--- src/rtl/uart_pkg.sv ---
// rtl/uart_pkg.sv - shared state encoding and default bit timing for the UART receiver.
package uart_pkg;

  localparam int ClksPerBitDefault = 868;

  // PARITY is only reachable when UART_RX_PARITY_EN is defined.
  typedef enum logic [2:0] {
    IDLE,
    START,
    DATA,
    PARITY,
    STOP,
    WAIT_IDLE
  } rx_state_e;

endpackage

--- src/rtl/sync_2ff.sv ---
// rtl/sync_2ff.sv - two-flop synchroniser for an asynchronous single-bit input, resets to 1.
module sync_2ff (
  input  logic clk,
  input  logic rst_n,
  input  logic d,
  output logic q
);

  logic meta;

  always_ff @(posedge clk or negedge rst_n) begin
    if (!rst_n) begin
      meta <= 1'b1;
      q    <= 1'b1;
    end else begin
      meta <= d;
      q    <= meta;
    end
  end

endmodule

--- src/rtl/uart_rx.sv ---
// rtl/uart_rx.sv - UART receiver feeding a fifo write port; even parity via UART_RX_PARITY_EN.
module uart_rx
  import uart_pkg::*;
#(
  parameter int ClksPerBit = ClksPerBitDefault,
  parameter int DataWidth  = 8
) (
  input  logic                 i_clk,
  input  logic                 i_rst_n,
  input  logic                 i_rx,
  input  logic                 i_full,
  output logic [DataWidth-1:0] o_wr_data,
  output logic                 o_wr_en,
  output logic                 o_frame_err,
  output logic                 o_overrun,
`ifdef UART_RX_PARITY_EN
  output logic                 o_parity_err,
`endif
  output logic                 o_busy
);

  localparam int BW = $clog2(ClksPerBit);
  localparam int IW = $clog2(DataWidth + 1);
  localparam logic [BW-1:0] BitLast  = BW'(ClksPerBit - 1);
  localparam logic [BW-1:0] HalfLast = BW'(ClksPerBit / 2 - 1);
  localparam logic [IW-1:0] IdxLast  = IW'(DataWidth - 1);

  rx_state_e            state, state_nxt;
  logic [BW-1:0]        bit_ctr, bit_nxt;
  logic [IW-1:0]        idx_ctr, idx_nxt;
  logic [DataWidth-1:0] shift_reg, shift_nxt;
  logic [DataWidth-1:0] wr_data_nxt;
  logic                 wr_en_nxt, frame_err_nxt, overrun_nxt;
  logic                 rx_s, rx_prev, fall;
`ifdef UART_RX_PARITY_EN
  logic                 par_bad, par_bad_nxt, parity_err_nxt;
`endif

  sync_2ff u_sync (
    .clk  (i_clk),
    .rst_n(i_rst_n),
    .d    (i_rx),
    .q    (rx_s)
  );

  assign fall   = rx_prev & ~rx_s;
  assign o_busy = (state != IDLE);

  always_comb begin
    state_nxt     = state;
    bit_nxt       = bit_ctr;
    idx_nxt       = idx_ctr;
    shift_nxt     = shift_reg;
    wr_data_nxt   = o_wr_data;
    wr_en_nxt     = 1'b0;
    frame_err_nxt = 1'b0;
    overrun_nxt   = 1'b0;
`ifdef UART_RX_PARITY_EN
    par_bad_nxt    = par_bad;
    parity_err_nxt = 1'b0;
`endif
    case (state)
      IDLE: begin
        if (fall) begin
          state_nxt = START;
          bit_nxt   = '0;
        end
      end
      START: begin
        // Half-bit check rejects short low glitches and aligns later samples to mid-bit.
        if (bit_ctr == HalfLast) begin
          bit_nxt = '0;
          idx_nxt = '0;
          state_nxt = rx_s ? IDLE : DATA;
        end else begin
          bit_nxt = bit_ctr + BW'(1);
        end
      end
      DATA: begin
        if (bit_ctr == BitLast) begin
          bit_nxt   = '0;
          idx_nxt   = idx_ctr + IW'(1);
          shift_nxt = {rx_s, shift_reg[DataWidth-1:1]};
          if (idx_ctr == IdxLast) begin
`ifdef UART_RX_PARITY_EN
            state_nxt = PARITY;
`else
            state_nxt = STOP;
`endif
          end
        end else begin
          bit_nxt = bit_ctr + BW'(1);
        end
      end
`ifdef UART_RX_PARITY_EN
      PARITY: begin
        if (bit_ctr == BitLast) begin
          bit_nxt     = '0;
          par_bad_nxt = (^shift_reg) ^ rx_s;
          state_nxt   = STOP;
        end else begin
          bit_nxt = bit_ctr + BW'(1);
        end
      end
`endif
      STOP: begin
        // Leaving at mid-stop leaves half a bit to catch a back-to-back start edge.
        if (bit_ctr == BitLast) begin
          bit_nxt = '0;
          if (!rx_s) begin
            frame_err_nxt = 1'b1;
            state_nxt     = WAIT_IDLE;
`ifdef UART_RX_PARITY_EN
          end else if (par_bad) begin
            parity_err_nxt = 1'b1;
            state_nxt      = IDLE;
`endif
          end else if (i_full) begin
            overrun_nxt = 1'b1;
            state_nxt   = IDLE;
          end else begin
            wr_en_nxt   = 1'b1;
            wr_data_nxt = shift_reg;
            state_nxt   = IDLE;
          end
        end else begin
          bit_nxt = bit_ctr + BW'(1);
        end
      end
      WAIT_IDLE: begin
        if (rx_s) state_nxt = IDLE;
      end
      default: state_nxt = IDLE;
    endcase
  end

  always_ff @(posedge i_clk or negedge i_rst_n) begin
    if (!i_rst_n) begin
      state       <= IDLE;
      bit_ctr     <= '0;
      idx_ctr     <= '0;
      shift_reg   <= '0;
      rx_prev     <= 1'b1;
      o_wr_data   <= '0;
      o_wr_en     <= 1'b0;
      o_frame_err <= 1'b0;
      o_overrun   <= 1'b0;
`ifdef UART_RX_PARITY_EN
      par_bad      <= 1'b0;
      o_parity_err <= 1'b0;
`endif
    end else begin
      state       <= state_nxt;
      bit_ctr     <= bit_nxt;
      idx_ctr     <= idx_nxt;
      shift_reg   <= shift_nxt;
      rx_prev     <= rx_s;
      o_wr_data   <= wr_data_nxt;
      o_wr_en     <= wr_en_nxt;
      o_frame_err <= frame_err_nxt;
      o_overrun   <= overrun_nxt;
`ifdef UART_RX_PARITY_EN
      par_bad      <= par_bad_nxt;
      o_parity_err <= parity_err_nxt;
`endif
    end
  end

endmodule

--- config.mk ---
export PLATFORM = asap7
export DESIGN_NAME = uart_rx
export DESIGN_NICKNAME = d
export VERILOG_FILES = /design/src/rtl/uart_pkg.sv /design/src/rtl/sync_2ff.sv /design/src/rtl/uart_rx.sv
export SDC_FILE = /design/constraint.sdc
export NUM_CORES = 1
export LEC_CHECK = 0
export ABC_CLOCK_PERIOD_IN_PS = 390
export BUFFER_PORTS_ARGS = -buffer_cell BUFx3_ASAP7_75t_R
export CORE_UTILIZATION = 30
export CORNER = TC
export CTS_CLUSTER_SIZE = 28
export DETAILED_ROUTE_END_ITERATION = 16
export GPL_ROUTABILITY_DRIVEN = 1
export HOLD_SLACK_MARGIN = 12.0
export SLEW_MARGIN = 20
export SYNTH_ARGS = -nofsm -noshare
export SYNTH_HDL_FRONTEND = slang
export SYNTH_SLANG_ARGS = --single-unit
--- constraint.sdc ---
# times in ps, capacitances in fF
create_clock -name i_clk -period 390 [get_ports i_clk]
set_input_delay 19.5 -clock i_clk [delete_from_list [all_inputs] [get_ports i_clk]]
set_output_delay 19.5 -clock i_clk [all_outputs]
set_load 2 [all_outputs]
==> results by group, run 1 <==
Run status
  – Outcome: completed

Clock network
  – Worst-Skew Late Latency: 55 ps
  – H-tree Lvls: 2
  – Clock Sinks: 39
  – Post CTS Setup Buffer Count: 0
  – CTS-repair resized insts: 0
  – Clock Tree Buf Depth: 2
  – Clock root cell: BUFx2
  – CTS Hold Buffers Added: 8
  – Total CTS buffers: 5
  – CTS tree: built
  – Clock slew at reported path FFs: 39 ps

Global routing
  – First-pass GRT wire length: 758 um
  – Largest net degree at the start of global routing: 40
  – Overflow after GRT: 0
  – Vias in the first global route: 1,725
  – Total GRT Usage: 4.19%

Detailed routing
  – Routed len/inst: 1.35 um
  – Antenna viol nets, final: 0
  – Remaining DRCs: 0
  – Routed vias/inst: 5.49
  – Iter 0 DRT Violations: 50
  – WL final: 450 um
  – Via count: 1,828
  – Pre-Repair DR Iteration Count: 3

Yosys
  – Sequential share of the synthesized area: 50.9%
  – Area leader, netlist: DFFASRHQNx1
  – Simple-gate share of the synthesized area: 24.4%
  – Largest family of logic cells by synthesized area: simple AND/OR/NAND/NOR gates
  – Synth top area share: 50.9%
  – Synthesized area: 29.0 um^2
  – Syn Inst Count: 200
  – Xor/xnor cell area share of the yosys netlist: 2.21%
  – Ys async rst share: 100%
  – Adder-Cell Fraction of Synth Area: 0.452%
  – Top post-synthesis cells by area: DFFASRHQNx1 (51%), NAND2x1 (6.0%), INVx1 (4.2%)
  – Yosys reg bits: 39
  – Yosys warnings: 1
  – Syn Area/Cell: 0.145 um^2
  – Top_reg_cell synth: DFFASRHQNx1
  – Unique masters post-synth: 24
  – Compound-cell area share of the yosys netlist: 14.1%

Critical path
  – Setup crit start kind: flip-flop
  – Worst-path fanout max: 11
  – CP Capture Type: flip-flop
  – CP arrival: 367 ps
  – CP required: 429 ps
  – CP Class: reg2reg

Timing
  – Setup TNS: 0 ps
  – RSZ-0062 raised after global routing: false
  – Hold Slack: 18.1 ps
  – Slew Viols, Final: 0
  – Final Setup Violations: 0
  – Min Tclk post-route: 328 ps
  – Least-Margin Pin Slew: 184 ps
  – Slew HR: 42.4%
  – Final WS setup: 62.2 ps
  – Setup Skew: 6.19 ps
  – Fin crit share: 84.0%
  – Fmax: 3050 MHz
  – Hold Vio Cnt, Final: 0

Cells and area
  – Most frequent cells in the layout: DFFASRHQNx1 (39), TIEHIx1 (39), INVx1 (28)
  – Share of cells above drive strength 1: 28.7%
  – Fillers: 468
  – Sequential cell area: 14.8 um^2
  – Area of the multi-input gates: 12.0 um^2
  – # nets final: 264
  – Final Cell Area: 34.6 um^2
  – ANT cells: 0
  – Max reg flops: 10
  – Syn-to-layout area delta: 19.2%

Die
  – Core region area: 95.0 um^2
  – I/O pins: 16
  – DIE WIDTH: 11.8 um
  – Die height: 11.8 um
  – Starting Density: 30.6%
  – DIE AREA: 140 um^2
  – Std-Cell Rows: 36

Power and ir drop
  – P_int: 0.198 mW
  – Pleak: 22.6 nW
  – Fraction of power spent switching nets: 39.9%
  – Worst vdd ir: 2.14 mV
  – Clk pwr share: 20.5%
  – Power share of the combinational group: 42.1%
  – Power Density: 9540 mW/mm^2
  – Sequential Power Share: 37.4%
  – P_sw: 0.132 mW

Placement
  – Routability-driven placement congestion ratio: 0.507
  – Setup WS pre-CTS: 67.0 ps
  – Detailed Place HPWL: 319 um
  – Placed cell areas: 33.3 um^2
  – Port bufs: 15

Run
  – Max_cap viols: 0

Hold path
  – Min-delay worst type: in2async
kinds of logic (layout without fill, tap and decap cells):
logic type / after synthesis / count (layout)
buf+inv: 39 / 62
fa+ha+maj: 1 / 1
xor+xnor: 4 / 4
flops: 39 / 39
other cells: 1 / 39
compound gates: 38 / 38
simple gates: 78 / 78
power groups by stage:
| stage | Sequential [mW] | Combinational, mW | Clock [mW] |
|---|---|---|---|
| 5_1_grt | 0.125 | 0.147 | 0.0720 |
| 3_3_place_gp | 0.126 | 0.137 | 0 |
| 3_5_place_dp | 0.127 | 0.137 | 0 |
| 2_1_floorplan | 0.112 | 0.153 | 0 |
| 6_report | 0.124 | 0.139 | 0.0676 |
| 4_1_cts | 0.124 | 0.140 | 0.0689 |
metrics by stage:
step,power [mW],utilization (%),cells
after floorplan,0.264,-,238
after global placement,0.263,35.1,317
after detailed placement,0.264,35.1,317
after CTS,0.332,36.4,333
after global routing,0.344,36.4,333
final,0.330,36.4,333
worst max-delay path: stages (launching register included):
cell and delay [ps]:
DFFASRHQNx1 96, AND2x2 37, OA211x2 36, OR3x1 46, OR4x1 48, XNOR2x2 31
AND2x2 19
cell usage after synthesis (2+ instances only):
master / instances
DFFASRHQNx1: 39
INVx1: 28
NAND2x1: 20
AND2x2: 12
OA21x2: 12
AND3x1: 10
OR4x1: 10
AOI21x1: 9
NOR2x1: 7
OR2x2: 7
OR3x1: 7
AO21x1: 6
OAI21x1: 6
BUFx2: 5
OA211x2: 5
OR5x1: 4
BUFx6f: 3
BUFx3: 2
XNOR2x2: 2
XOR2x2: 2
per-layer routing:
metal  wire [um]  track usage, %  part of all wire, %
M7             0               0                    0
M6             0               0                    0
M5             9            1.48                  2.0
M4            30            1.57                  6.7
M3           221            7.96                   49
M2           188            9.65                   42
path summary, 6_finish.rpt:
path	from	end	slack [ps]	cells past startpoint
setup / recovery	state[0]	bit_ctr[9]	62	6
hold / removal	i_rst_n	idx_ctr[3]	18	3
setup reg to reg	state[0]	bit_ctr[9]	62	6
hold reg to reg	u_sync.meta	u_sync.q	46	1
max in group asynchronous	i_rst_n	u_sync.meta	281	3
min in group i_clk	i_full	o_wr_en	22	5
area by class of cell:
class	instances	share of cell area, %
clock buffers	7	1.85
clock inverters	1	0.253
inverters	29	3.71
multi-input cells	121	34.5
flip-flops and latches	39	42.7
well taps	72	6.06
tie cells	39	4.93
repair buffers	25	5.98
Note: power is estimated with default switching activity, not from simulation.
==> inputs of run 2 (changes only) <==
Settings changed: ABC_CLOCK_PERIOD_IN_PS 390 to 320.
Clock period 390 ps to 320 ps, I/O delays scaled along.
==> run 2 against run 1 <==
- global-route usage increased by 0.24 points
- sequential power up 12%
- maximum frequency is 7.2% higher
- combinational power up 38%
==> results by group, run 2 (same netlist as run 1, synthesis figures left out) <==
Critical path
  – Top cell by count, worst path: OA21x2
  – Worst path depth: 6
  – Delay of the slowest critical-path stage: 77 ps
  – CP Class: reg2reg
  – Crit-path cells: OR2x2 > OR5x1 > OA21x2 > OR4x1 > NAND2x1 > OA21x2
  – Worst path slowest cell: DFFASRHQNx1
  – CP top delay family: simple AND/OR/NAND/NOR gates
  – CP arrival: 347 ps
  – Reg-to-Reg Start: bit_ctr[4]
  – CP Capture Type: flip-flop
  – Worst setup startpoint: bit_ctr[4]
  – CP endpoint: state[2]
  – Buf+Inv Stages, Crit Path: 0
  – Worst-path fanout max: 6
  – R2r endpoint: state[2]
  – R2R Setup Slk: 14 ps
  – Worst r2r path cells: 6
  – CP required: 362 ps
  – Setup crit start kind: flip-flop

Detailed routing
  – M4 WL: 33 um
  – DR WL M3: 230 um
  – Routed vias/inst: 5.41
  – Wl on M2: 191 um
  – Pre-Repair DR Iteration Count: 2
  – WL final: 464 um
  – Via count: 1,867
  – Remaining DRCs: 0
  – Antenna viol nets, final: 0
  – Routed len/inst: 1.34 um
  – Iter 0 DRT Violations: 10

Die
  – Starting Density: 30.6%
  – Std-Cell Rows: 36
  – Core region area: 95.0 um^2
  – I/O pins: 16
  – Die height: 11.8 um
  – DIE WIDTH: 11.8 um
  – DIE AREA: 140 um^2

Clock network
  – Clock slew at reported path FFs: 36 ps
  – CTS tree: built
  – Clock root cell: BUFx2
  – Total CTS buffers: 5
  – Worst-Skew Late Latency: 53 ps
  – Clock Tree Buf Depth: 2
  – H-tree Lvls: 2
  – Clock Sinks: 39

Placement
  – Detailed Place HPWL: 347 um
  – Routability-driven placement congestion ratio: 0.509
  – Placed cell count: 329
  – Port bufs: 15

Cells and area
  – # nets final: 276
  – Share of cells above drive strength 1: 31.9%
  – Most frequent cells in the layout: DFFASRHQNx1 (39), TIEHIx1 (39), BUFx3 (29)
  – ANT cells: 0
  – Max reg flops: 10
  – Layout Cells excl Fill: 345
  – Syn-to-layout area delta: 23.1%

Global routing
  – Total GRT Usage: 4.43%
  – First-pass GRT wire length: 809 um
  – Overflow after GRT: 0
  – Vias in the first global route: 1,835
  – Largest net degree at the start of global routing: 40

Timing
  – Hold Vio Cnt, Final: 0
  – Setup Skew: 4.93 ps
  – Fin crit share: 95.5%
  – Setup TNS: 0 ps
  – Slew HR: 45.6%
  – Fmax: 3270 MHz
  – Min Tclk post-route: 306 ps
  – RSZ-0062 raised after global routing: false
  – Final Setup Violations: 0
  – Slew Viols, Final: 0
  – Least-Margin Pin Slew: 174 ps

Power and ir drop
  – Power Density: 11,700 mW/mm^2
  – Worst vdd ir: 2.89 mV
  – Pleak: 24.8 nW

Run
  – Max_cap viols: 0

Hold path
  – Min-delay worst type: in2async

Run status
  – Outcome: completed
## run 2: cell types whose count changed in the layout (fill, tap and decap cells not counted), sizes merged
| cell | change |
|---|---|
| BUF | +12 |
## run 2: repair_timing
action	CTS	global route
setup buffers	0	0
hold buffers	8	0
endpoints found under the hold margin	42	0
resized for setup	0	0
## run 2: per-stage QoR
step           total power, mW  utilization (%)  hold slack [ps]  setup slack [ps]  area, um^2
6_report                 0.419             37.6             20.7              14.3        35.8
5_1_grt                  0.437             37.6             17.5              6.26        35.8
4_1_cts                  0.422             37.6             19.2              15.1        35.8
3_5_place_dp             0.334             36.2             20.1              19.0        34.4
3_3_place_gp             0.332             36.2             20.1              23.9        34.4
2_1_floorplan            0.322                -            -10.7              22.7        30.7
## run 2: power by group
part | total [mW] | switching (mW) | internal (mW)
Sequential | 0.139 | 0.0183 | 0.121
Combinational | 0.192 | 0.0965 | 0.0957
Clock | 0.0876 | 0.0469 | 0.0407
## run 2: worst min-delay path by stage
stage | from | end | slack [ps]
after floorplan | i_rst_n | rx_prev | -11
after global placement | i_rx | u_sync.meta | 20
after detailed placement | i_rx | u_sync.meta | 20
after CTS | i_full | o_wr_en | 19
after global routing | i_rx | u_sync.meta | 18
final | i_rst_n | idx_ctr[0] | 21
## run 2: tightest hold or removal path: cells and delay by family
kind                   cells  cell delay [ps]
buffers and inverters      3              102
## run 2: cell type report
type                       instances  area [um^2]
fill                             478         59.2
sequential                        39         14.8
multi-input combinational        121         12.0
timing repair buffer              37         3.12
tap                               72         2.10
tie                               39         1.71
inverter                          29         1.28
clock buffer                       7        0.744
clock inverter                     1       0.0729
## run 2: per-layer routing
| layer | vias up | track usage, % | share of wire [%] |
|---|---|---|---|
| M7 | - | 0 | 0 |
| M3 | 69 | 9.07 | 50 |
| M6 | 0 | 0 | 0 |
| M4 | 10 | 1.72 | 7.1 |
| M2 | 1029 | 9.68 | 41 |
| M5 | 0 | 1.20 | 1.7 |
| M1 | 759 | - | - |
